[src/rtl/serial_pkg.sv]
// serial_pkg: shared state encoding and width helpers for the serializer scheduler
package serial_pkg;
  typedef enum logic [1:0] {S_IDLE, S_SHIFT, S_GAP} state_t;
  function automatic int clog2(input int v);
    int r = 0;
    while ((1 << r) < v) r++;
    return r;
  endfunction
  function automatic int idx_w(input int v);
    return clog2(v) > 1 ? clog2(v) : 1;
  endfunction
endpackage

[src/rtl/rr_arbiter.sv]
// rr_arbiter: combinational round-robin winner select starting at ptr
module rr_arbiter
  import serial_pkg::*;
#(
  parameter int R = 4
) (
  input  logic [R-1:0]        req,
  input  logic [idx_w(R)-1:0] ptr,
  output logic                any_req,
  output logic [idx_w(R)-1:0] win
);
  localparam int SW = idx_w(R);
  always_comb begin
    any_req = |req;
    win = '0;
    for (int i = R - 1; i >= 0; i--)
      if (req[(int'(ptr) + i) % R]) win = SW'((int'(ptr) + i) % R);
  end
endmodule

[src/rtl/serializer_scheduler.sv]
// serializer_scheduler: round-robin shares one LSB-first serializer among R requesters
module serializer_scheduler
  import serial_pkg::*;
#(
  parameter int N   = 8,
  parameter int R   = 4,
  parameter int GAP = 1
) (
  input  logic                clk,
  input  logic                reset,
  input  logic [R-1:0]        req,
  input  logic [R*N-1:0]      data_in,
  output logic [R-1:0]        grant,
  output logic                busy,
  output logic                ser_out,
  output logic                ser_valid,
  output logic                ser_last,
  output logic [idx_w(R)-1:0] ser_src
);
  localparam int SW = idx_w(R);
  localparam int CW = clog2(N);
  localparam int GW = idx_w(GAP + 1);
  state_t state_q, state_d;
  logic [SW-1:0] ptr_q, ptr_d, src_q, src_d, win;
  logic [CW-1:0] cnt_q, cnt_d;
  logic [N-1:0] word_q, word_d;
  logic [GW-1:0] gcnt_q, gcnt_d;
  logic [R-1:0] grant_q, grant_d;
  logic any_req, last, arb;
  rr_arbiter #(.R(R)) u_arb (.req(req), .ptr(ptr_q), .any_req(any_req), .win(win));
  assign last = state_q == S_SHIFT && cnt_q == CW'(N - 1);
  assign arb = state_q == S_IDLE || (last && GAP == 0);
  always_comb begin
    state_d = state_q;
    ptr_d = ptr_q;
    src_d = src_q;
    cnt_d = cnt_q;
    word_d = word_q;
    gcnt_d = gcnt_q;
    grant_d = '0;
    if (arb && any_req) begin
      state_d = S_SHIFT;
      ptr_d = win == SW'(R - 1) ? '0 : win + SW'(1);
      src_d = win;
      cnt_d = '0;
      word_d = data_in[win*N +: N];
      grant_d = R'(1) << win;
    end else if (arb) begin
      state_d = S_IDLE;
    end else if (last) begin
      state_d = S_GAP;
      gcnt_d = GW'(GAP > 0 ? GAP - 1 : 0);
    end else if (state_q == S_SHIFT) begin
      cnt_d = cnt_q + CW'(1);
    end else if (state_q == S_GAP) begin
      state_d = gcnt_q == '0 ? S_IDLE : S_GAP;
      gcnt_d = gcnt_q == '0 ? gcnt_q : gcnt_q - GW'(1);
    end
  end
  always_ff @(posedge clk) begin
    if (reset) begin
      state_q <= S_IDLE;
      ptr_q <= '0;
      src_q <= '0;
      cnt_q <= '0;
      word_q <= '0;
      gcnt_q <= '0;
      grant_q <= '0;
    end else begin
      state_q <= state_d;
      ptr_q <= ptr_d;
      src_q <= src_d;
      cnt_q <= cnt_d;
      word_q <= word_d;
      gcnt_q <= gcnt_d;
      grant_q <= grant_d;
    end
  end
  assign grant = grant_q;
  assign busy = state_q != S_IDLE;
  assign ser_valid = state_q == S_SHIFT;
  assign ser_out = ser_valid & word_q[cnt_q];
  assign ser_last = last;
  assign ser_src = src_q;
endmodule
[config.mk]
export PLATFORM = asap7
export DESIGN_NAME = serializer_scheduler
export DESIGN_NICKNAME = d
export VERILOG_FILES = /design/src/rtl/serial_pkg.sv /design/src/rtl/rr_arbiter.sv /design/src/rtl/serializer_scheduler.sv
export SDC_FILE = /design/constraint.sdc
export NUM_CORES = 1
export LEC_CHECK = 0
export ABC_CLOCK_PERIOD_IN_PS = 760
export BUFFER_PORTS_ARGS = -buffer_cell BUFx2_ASAP7_75t_R
export CORE_UTILIZATION = 56
export CORNER = TC
export DETAILED_ROUTE_END_ITERATION = 10
export PLACE_DENSITY = 0.86
export RECOVER_POWER = 25
export SYNTH_ARGS = -nofsm -noshare
export SYNTH_HDL_FRONTEND = slang
export SYNTH_SLANG_ARGS = --single-unit
[constraint.sdc]
# times in ps, capacitances in fF
create_clock -name clk -period 760 [get_ports clk]
set_input_delay 152 -clock clk [delete_from_list [all_inputs] [get_ports clk]]
set_output_delay 152 -clock clk [all_outputs]
set_load 5 [all_outputs]
==> qor.csv, run 1 <==
stage,metric,value,unit
die,start_util,58.4,%
detailed_routing,antenna_left,0,
logic_synthesis,synth_area,19.1,sq um
clock_tree,htreeDepth,1,
clock_tree,cts_resized,0,
power_and_ir_drop,ir_drop,2.96,mV
die,dieArea,61.6,sq um
critical_path,cp_top_family,flip-flops,
sta,worst_pin_slew,101,ps
clock_tree,clock_sinks,21,
logic_synthesis,synthTopCellsByArea,"DFFHQNx1, OA211x2, AO222x2, AO21x1, INVx1",
die,die_h,7.85,microns
critical_path,start_kind,flip-flop,
logic_synthesis,yosys.area_share.simple,19.3,%
grt,grt_pass1_vias,1472,
sta,finalMaxSlewViolations,0,
logic_synthesis,ys_types,26,
clock_tree,cts_tree,built,
grt,grtUsagem4,3.54,%
power_and_ir_drop,power_leakage,18.5,nW
clock_tree,cts_setup_buffers,0,
cells_and_area,syn_to_final_growth,19.3,%
critical_path,critPathBufInv,1,
detailed_routing,vias_per_cell,6.65,
cells_and_area,fin_util,69.7,%
clock_tree,cts.path.max_buffers,2,
sta,fin_worst_skew,4.80,ps
critical_path,path_max_fanout,12,
critical_path,cp_num_cells,5,
critical_path,slowest_delay,99,ps
detailed_routing,drt_iter0_drc,43,
placed_design,routabilityCongestion,0.490,
grt,m2_usage,17.4,%
die,rows,21,
critical_path,slowest_stage,DFFHQNx1,
placed_design,dp_cells,230,
sta,whs,60.7,ps
clock_tree,cts_hold_buf,0,
clock_tree,path_clk_slew,35,ps
logic_synthesis,syn_avg_cell_area,0.124,sq um
cells_and_area,stdcell_count,234,
detailed_routing,routed_wl,391,microns
min_path,min_path_type,flip-flop to flip-flop,
logic_synthesis,synth_comb_area_leader,compound AO/OA/AOI/OAI gates,
detailed_routing,vias,1557,
grt,grt_pass1_wl,645,microns
logic_synthesis,syn_nets,192,
critical_path,path_cells,NAND2x1 -> OA211x2 -> OR3x1 -> AND3x1 -> BUFx2,
logic_synthesis,synth_top_area_cell,DFFHQNx1,
critical_path,cp_data_arrival_time,275,ps
power_and_ir_drop,seq_power_share,46.8,%
logic_synthesis,seq_area_frac_synth,32.0,%
power_and_ir_drop,switchingPower,0.0281,mW
logic_synthesis,synth-seq-cells,21,
logic_synthesis,async_flop_share,0,%
logic_synthesis,synth-adder-area-share,0,%
detailed_routing,dr.pass1.iters,4,
flow_run,drv_cap,0,
die,die_x,7.85,microns
die,io_pins,48,
die,design.core.area,32.8,sq um
logic_synthesis,synth_compound_area_share,37.2,%
sta,setup-tns-final,0,ps
grt,grt_max_degree,14,
logic_synthesis,yosys.area_share.xor_xnor,0,%
critical_path,reg2reg_depth,4,
logic_synthesis,ys_warn_count,1,
power_and_ir_drop,intPower,0.0596,mW
grt,busiest_layer,M2,
grt,grt_use_m3,15.6,%
critical_path,worstSetupPathType,flip-flop to output pin,
sta,finalSetupViolCount,0,
logic_synthesis,synth_top_area_share,32.0,%
critical_path,critPathRequiredTime,608,ps
grt,grt.total_usage,8.21,%
logic_synthesis,synth.most_common_cell,INVx1,
placed_design,dp.final_hpwl,334,microns
sta,hold_violations,0,
sta,timing.final.crit_share,56.2,%
sta,layout_min_cycle_time,427,ps
placed_design,port_buffers,47,
outcome,status,"complete, no violations",
clock_tree,root_buffer,BUFx2,
sta,timing.slew.headroom,68.3,%
logic_synthesis,ys_top_cells_by_count,"INVx1, DFFHQNx1, OA211x2",
clock_tree,numCtsBuffers,3,
min_path,hold_depth,1,
detailed_routing,drc,0,
detailed_routing,wl_per_cell,1.67,microns
logic_synthesis,yosys_most_used_dff,DFFHQNx1,
power_and_ir_drop,switching_share,32.0,%
critical_path,cp-end-kind,output pin,
clock_tree,clk_latency,47,ps
power_and_ir_drop,cellPowerDensity,3840,nW/um^2
grt,grt.overflow.total,0,
sta,fmax,2340,MHz
cells_and_area,n_antenna_cell,0,
logic_synthesis,synthCells,154,
sta,rsz0062_at_grt,no,
cells_and_area,drive_above_1_share,47.4,%
power_and_ir_drop,clockPowerShare,17.0,%
power_and_ir_drop,pwr-share-comb,36.2,%
cells_and_area,nNetsFinal,231,
power_and_ir_drop,finalPower,0.0877,mW
[power groups by stage]
stage / logic [mW] / registers (mW) / clock network [mW]
floorplan: 0.0274 / 0.0420 / 0
global placement: 0.0314 / 0.0425 / 0
detailed placement: 0.0317 / 0.0426 / 0
CTS: 0.0318 / 0.0411 / 0.0150
global route: 0.0332 / 0.0413 / 0.0160
finish: 0.0318 / 0.0411 / 0.0149
[placed cells by master, fill, tap and decap left out, types with 2 or more instances in the layout]
cell / instances
BUFx2: 51
INVx1: 22
DFFHQNx1: 21
OA211x2: 16
AO21x1: 12
NAND2x1: 11
AND2x2: 9
AND3x1: 9
AO222x2: 8
OR3x1: 7
AO32x1: 5
OA21x2: 4
AOI211x1: 3
OAI22x1: 3
NOR2x1: 2
AOI21x1: 2
[routing by layer]
metal	wire (microns)	vias to the layer above
M2	134	771
M3	178	124
M7	0	-
M4	54	23
M6	0	0
M5	24	0
M1	-	639
[worst paths after layout]
| check | start | to | slack (ps) |
|---|---|---|---|
| hold reg to reg | state_q[0] | state_q[1] | 61 |
| setup / recovery | cnt_q[0] | ser_out | 333 |
| setup reg to reg | ptr_q[0] | word_q[1] | 448 |
| hold / removal | state_q[0] | state_q[1] | 61 |
[through the flow]
stage	worst slack (ps)	area, sq um
floorplan	404	19.1
global placement	358	22.6
detailed placement	354	22.6
CTS	332	22.9
global route	324	22.8
finish	333	22.8
[registers in the layout, summed over array words and instances (netlist names)]
signal   flops
state_q      2
word_q       8
grant        4
cnt_q        3
ser_src      2
ptr_q        2
[cell type report]
| class | count | area (sq um) |
|---|---|---|
| inverter | 22 | 0.962 |
| fill | 182 | 9.93 |
| sequential | 21 | 6.12 |
| tap | 42 | 1.22 |
| multi-input combinational | 98 | 10.8 |
| timing repair buffer | 47 | 3.43 |
| clock buffer | 4 | 0.292 |
[cell families (layout without fill, tap and decap cells)]
| family | count (synthesis) | after routing |
|---|---|---|
| buffers and inverters | 35 | 73 |
| and+or+nand+nor | 41 | 41 |
| AOI/OAI and AO/OA | 57 | 57 |
| DFF | 21 | 21 |
Note: power is estimated with default switching activity, not from simulation.
==> run 2: changes to the inputs <==
--- a/config.mk
+++ b/config.mk
@@ -5,12 +5,12 @@
 export SDC_FILE = /design/constraint.sdc
 export NUM_CORES = 1
 export LEC_CHECK = 0
-export ABC_CLOCK_PERIOD_IN_PS = 760
+export ABC_CLOCK_PERIOD_IN_PS = 440
 export BUFFER_PORTS_ARGS = -buffer_cell BUFx2_ASAP7_75t_R
-export CORE_UTILIZATION = 56
+export CORE_UTILIZATION = 52
 export CORNER = TC
 export DETAILED_ROUTE_END_ITERATION = 10
-export PLACE_DENSITY = 0.86
+export PLACE_DENSITY = 0.8
 export RECOVER_POWER = 25
 export SYNTH_ARGS = -nofsm -noshare
 export SYNTH_HDL_FRONTEND = slang
==> constraint.sdc (replaced) <==
# times in ps, capacitances in fF
create_clock -name clk -period 440 [get_ports clk]
set_input_delay 88 -clock clk [delete_from_list [all_inputs] [get_ports clk]]
set_output_delay 88 -clock clk [all_outputs]
set_load 5 [all_outputs]
==> qor.csv, run 2 (same netlist as run 1, synthesis figures left out) <==
stage,metric,value,unit,change
critical_path,slowest_stage,DFFHQNx1,,
critical_path,path_max_fanout,12,,unchanged
cells_and_area,n_antenna_cell,0,,unchanged
sta,rsz0062_at_grt,no,,
power_and_ir_drop,clockPowerShare,16.9,%,about the same
die,die_x,8.07,microns,+2.8%
sta,layout_setup_ws,77.5,ps,-256 ps
sta,timing.final.crit_share,82.4,%,
critical_path,worstSetupPathType,flip-flop to output pin,,
power_and_ir_drop,intPower,0.103,mW,+73%
cells_and_area,drive_above_1_share,48.2,%,+0.79 points
clock_tree,path_clk_slew,37,ps,about the same
placed_design,routabilityCongestion,0.497,,+1.6%
power_and_ir_drop,switchingPower,0.0492,mW,+75%
detailed_routing,vias,1594,,+2.4%
power_and_ir_drop,cellPowerDensity,6630,nW/um^2,+73%
placed_design,dp.final_hpwl,333,microns,-0.18%
detailed_routing,vias_per_cell,6.73,,+1.1%
die,die_h,8.07,microns,+2.8%
die,rows,22,,+4.8%
critical_path,slowest_delay,100,ps,about the same
critical_path,path_cells,NAND2x1 -> OA211x2 -> OR3x1 -> AND3x1 -> BUFx2,,
critical_path,cp_data_arrival_time,275,ps,about the same
die,design.core.area,35.6,sq um,+8.7%
cells_and_area,largest_register_ffs,8,,unchanged
grt,grt.total_usage,7.81,%,-0.39 points
grt,grt.overflow.total,0,,unchanged
clock_tree,cts.path.max_buffers,2,,unchanged
clock_tree,cts_resized,0,,unchanged
placed_design,pre_cts_slack,92.1,ps,-262 ps
flow_run,drv_cap,0,,unchanged
cells_and_area,layout_commonest_cell,BUFx2,,
clock_tree,cts_tree,built,,
clock_tree,clock_sinks,21,,unchanged
power_and_ir_drop,seq_power_share,46.6,%,-0.2 points
clock_tree,htreeDepth,1,,unchanged
critical_path,critPathRequiredTime,352,ps,-256 ps
detailed_routing,drc,0,,unchanged
clock_tree,numCtsBuffers,3,,unchanged
sta,layout_min_cycle_time,363,ps,
cells_and_area,syn_to_final_growth,20.1,%,
sta,finalSetupViolCount,0,,unchanged
cells_and_area,nNetsFinal,232,,+0.43%
clock_tree,cts_setup_buffers,0,,unchanged
detailed_routing,routed_wl,402,microns,+2.8%
sta,finalMaxSlewViolations,0,,unchanged
grt,grt_pass1_vias,1589,,+7.9%
power_and_ir_drop,finalPower,0.152,mW,+74%
sta,timing.slew.headroom,68.2,%,-0.17 points
die,start_util,53.8,%,-4.7 points
detailed_routing,antenna_left,0,,unchanged
critical_path,start_kind,flip-flop,,
sta,worst_pin_slew,102,ps,+0.535 ps
power_and_ir_drop,pwr-share-comb,36.5,%,+0.3 points
clock_tree,root_buffer,BUFx2,,
sta,fin_worst_skew,4.99,ps,+0.189 ps
placed_design,port_buffers,47,,unchanged
die,io_pins,48,,unchanged
detailed_routing,drt_iter0_drc,47,,+9.3%
detailed_routing,dr.pass1.iters,4,,unchanged
critical_path,cp-end-kind,output pin,,
sta,hold_violations,0,,unchanged
power_and_ir_drop,power_leakage,18.7,nW,+1.2%
cells_and_area,regMostFlops,word_q,,
grt,grt_pass1_wl,667,microns,+3.4%
cells_and_area,final_cell_mix,"BUFx2, INVx1, DFFHQNx1",,
sta,setup-tns-final,0,ps,unchanged
clock_tree,cts_hold_buf,0,,unchanged
sta,fmax,2760,MHz,
die,dieArea,65.1,sq um,+5.7%
min_path,min_path_type,input pin to flip-flop,,
power_and_ir_drop,switching_share,32.3,%,+0.21 points
clock_tree,clk_latency,47,ps,about the same
detailed_routing,wl_per_cell,1.70,microns,+1.5%
outcome,status,"complete, no violations",,
grt,grt_max_degree,14,,unchanged
power_and_ir_drop,ir_drop,2.13,mV,-28%
==> run 2: layout make-up <==
cell class | instances | area [sq um]
fillers | 184 | 12.6
multi-input cells | 98 | 10.8
flip-flops and latches | 21 | 6.12
repair buffers | 48 | 3.51
well taps | 44 | 1.28
inverters | 22 | 0.962
clock buffers | 4 | 0.292
==> run 2: worst max-delay path: cells and delay by family (launching register included) <==
kind,cells,cell delay (ps)
flops,1,100
buf+inv,1,26
simple gates,3,61
compound gates,1,38
==> run 2: metal layers <==
metal	routed length, microns	vias up	global-route usage [%]
M7	0	-	0
M6	0	0	0
M5	20	0	3.44
M4	44	22	3.02
M3	194	110	15.7
M2	143	821	16.0
M1	-	641	-
==> run 2: power by group through the flow <==
stage / registers [mW] / clock network [mW] / logic, mW
2_1_floorplan: 0.0726 / 0 / 0.0473
3_3_place_gp: 0.0735 / 0 / 0.0548
3_5_place_dp: 0.0736 / 0 / 0.0556
4_1_cts: 0.0711 / 0.0255 / 0.0556
5_1_grt: 0.0714 / 0.0272 / 0.0580
6_report: 0.0711 / 0.0258 / 0.0556
==> run 2: stage by stage <==
step | std cells | utilization, % | instance area, sq um | hold WS, ps
global route | 237 | 64.6 | 23.0 | 59.4
detailed placement | 233 | 63.8 | 22.7 | 62.5
finish | 237 | 64.6 | 23.0 | 58.2
global placement | 233 | 63.8 | 22.7 | 61.3
floorplan | 154 | - | 19.1 | 58.6
CTS | 237 | 64.6 | 23.0 | 59.0
==> run 2: final timing paths <==
| check | startpoint | cells past startpoint | slack, ps | endpoint |
|---|---|---|---|---|
| worst max-delay path | cnt_q[0] | 5 | 77 | ser_out |
| worst min-delay path | reset | 2 | 58 | state_q[0] |
| worst max register to register | ptr_q[0] | 5 | 140 | word_q[5] |
| worst min register to register | state_q[0] | 1 | 61 | state_q[1] |
==> run 3: changes to the inputs <==
--- a/config.mk
+++ b/config.mk
@@ -5,12 +5,12 @@
 export SDC_FILE = /design/constraint.sdc
 export NUM_CORES = 1
 export LEC_CHECK = 0
-export ABC_CLOCK_PERIOD_IN_PS = 440
+export ABC_CLOCK_PERIOD_IN_PS = 330
 export BUFFER_PORTS_ARGS = -buffer_cell BUFx2_ASAP7_75t_R
-export CORE_UTILIZATION = 52
+export CORE_UTILIZATION = 47
 export CORNER = TC
 export DETAILED_ROUTE_END_ITERATION = 10
-export PLACE_DENSITY = 0.8
+export PLACE_DENSITY = 0.77
 export RECOVER_POWER = 25
 export SYNTH_ARGS = -nofsm -noshare
 export SYNTH_HDL_FRONTEND = slang
==> constraint.sdc (replaced) <==
# times in ps, capacitances in fF
create_clock -name clk -period 330 [get_ports clk]
set_input_delay 66 -clock clk [delete_from_list [all_inputs] [get_ports clk]]
set_output_delay 66 -clock clk [all_outputs]
set_load 5 [all_outputs]
==> qor.csv, run 3 (same netlist as run 1, synthesis figures left out) <==
stage,metric,value,unit,change
grt,grt_pass1_wl,686,microns,+2.8%
sta,layout_min_cycle_time,322,ps,
cells_and_area,layout_commonest_cell,BUFx2,,
detailed_routing,vias_per_cell,6.64,,-1.3%
die,rows,23,,+4.5%
outcome,status,"complete, no violations",,
placed_design,routabilityCongestion,0.492,,-0.99%
cells_and_area,fill_cells,208,,+13%
sta,setup-tns-final,0,ps,unchanged
critical_path,cp-end-kind,output pin,,
power_and_ir_drop,ir_drop,2.52,mV,+18%
critical_path,cp_data_arrival_time,256,ps,-18 ps
grt,grt_max_degree,13,,-1
clock_tree,clock_sinks,21,,unchanged
clock_tree,cts_tree,built,,
die,die_x,8.38,microns,+3.9%
critical_path,path_max_fanout,12,,unchanged
detailed_routing,m3WireLength,212,microns,+9.3%
cells_and_area,largest_register_ffs,8,,unchanged
sta,fmax,3100,MHz,
detailed_routing,drt-m2-wl,148,microns,+3.5%
detailed_routing,drc,0,,unchanged
placed_design,dp_cells,238,,+2.1%
sta,whs,36.1,ps,-22.1 ps
die,io_pins,48,,unchanged
detailed_routing,vias,1627,,+2.1%
detailed_routing,wl_per_cell,1.75,microns,+3.0%
sta,finalSetupViolCount,0,,unchanged
die,start_util,48.8,%,-5.0 points
cells_and_area,syn_to_final_growth,23.3,%,
critical_path,path_cells,NAND2x1 -> OA211x2 -> OR3x1 -> AND3x1 -> BUFx2,,
placed_design,port_buffers,47,,unchanged
die,die_h,8.38,microns,+3.9%
detailed_routing,antenna_left,0,,unchanged
critical_path,start_kind,flip-flop,,
power_and_ir_drop,cellPowerDensity,8740,nW/um^2,+32%
sta,hold_violations,0,,unchanged
clock_tree,root_buffer,BUFx2,,
power_and_ir_drop,power_leakage,19.7,nW,+5.2%
detailed_routing,drt_iter0_drc,102,,+120%
sta,worst_pin_slew,76.9,ps,-25.0 ps
cells_and_area,n_antenna_cell,0,,unchanged
detailed_routing,dr.pass1.iters,4,,unchanged
cells_and_area,nNetsFinal,238,,+2.6%
grt,grt.overflow.total,0,,unchanged
clock_tree,cts.path.max_buffers,2,,unchanged
critical_path,startpoint,cnt_q[0],,
cells_and_area,regMostFlops,word_q,,
clock_tree,numCtsBuffers,3,,unchanged
grt,grt.total_usage,7.68,%,-0.14 points
critical_path,worstSetupPathType,flip-flop to output pin,,
die,design.core.area,39.2,sq um,+10%
critical_path,cp_top_family,flip-flops,,
power_and_ir_drop,finalPower,0.206,mW,+35%
sta,timing.slew.headroom,76.0,%,+7.8 points
cells_and_area,stdcell_area,23.6,sq um,+2.7%
critical_path,critPathRequiredTime,264,ps,-88 ps
clock_tree,htreeDepth,1,,unchanged
cells_and_area,stdcell_count,245,,+3.4%
flow_run,drv_cap,0,,unchanged
min_path,min_path_type,input pin to flip-flop,,
min_path,hold_start,reset,,
detailed_routing,wl_m4,36,microns,-18%
sta,layout_setup_ws,7.70,ps,-69.8 ps
grt,grt_pass1_vias,1622,,+2.1%
detailed_routing,routed_wl,428,microns,+6.5%
placed_design,dp.final_hpwl,352,microns,+5.5%
sta,finalMaxSlewViolations,0,,unchanged
clock_tree,path_clk_slew,35,ps,about the same
placed_design,detailed_place.area,23.0,sq um,+1.4%
cells_and_area,fin_util,60.2,%,-4.4 points
cells_and_area,final_cell_mix,"BUFx2, INVx1, DFFHQNx1",,
clock_tree,clk_latency,46,ps,about the same
sta,fin_worst_skew,4.22,ps,-0.772 ps
cells_and_area,drive_above_1_share,50.8,%,+2.6 points
clock_tree,cts_hold_buf,0,,unchanged
critical_path,r2r_start,ptr_q[0],,
die,dieArea,70.3,sq um,+8.0%
sta,timing.final.crit_share,97.7,%,
critical_path,critPathBufInv,1,,unchanged
critical_path,slowest_delay,86,ps,-14 ps
critical_path,slowest_stage,DFFHQNx2,,
placed_design,pre_cts_slack,45.7,ps,-46.3 ps
[run 3: cell types whose count changed in the layout (fill, tap and decap cells not counted), sizes merged]
cell | previous run | this run
BUF | 52 | 58
[run 3: power breakdown]
part           switching (mW)  internal [mW]
sequential            0.00660         0.0883
clock                  0.0219         0.0124
combinational          0.0381         0.0391
total                  0.0666          0.140
[run 3: path summary, 6_finish.rpt]
kind,end,slack [ps],cells after the start
worst max-delay path,ser_out,8,5
worst min-delay path,state_q[0],36,2
worst max register to register,word_q[3],64,6
worst min register to register,state_q[1],63,1
[run 3: worst register-to-register path, stage delays in order, from the launching register on]
cell	delay (ps)
DFFHQNx1	80
NAND2x1	24
OA211x2	43
OAI21x1	15
BUFx3	29
AO32x1	34
AO222x2	39
[run 3: routing by layer]
| metal | part of all wire (%) | track usage, % |
|---|---|---|
| M2 | 35 | 15.2 |
| M3 | 50 | 15.8 |
| M6 | 0 | 0 |
| M4 | 8.4 | 3.06 |
| M7 | 0 | 0 |
| M5 | 7.2 | 3.53 |
[run 3: repair_timing]
action                                  4_1_cts  5_1_grt
setup buffers                                 0        3
resized for setup                             1        0
endpoints found under the setup margin        1        1
[run 3: final cells by class]
type | count | area [sq um] | share of cell area, %
multi-input cells | 98 | 10.8 | 45.9
flip-flops and latches | 21 | 6.14 | 26.0
repair buffers | 54 | 4.04 | 17.1
well taps | 46 | 1.34 | 5.68
inverters | 22 | 0.962 | 4.08
clock buffers | 4 | 0.292 | 1.24
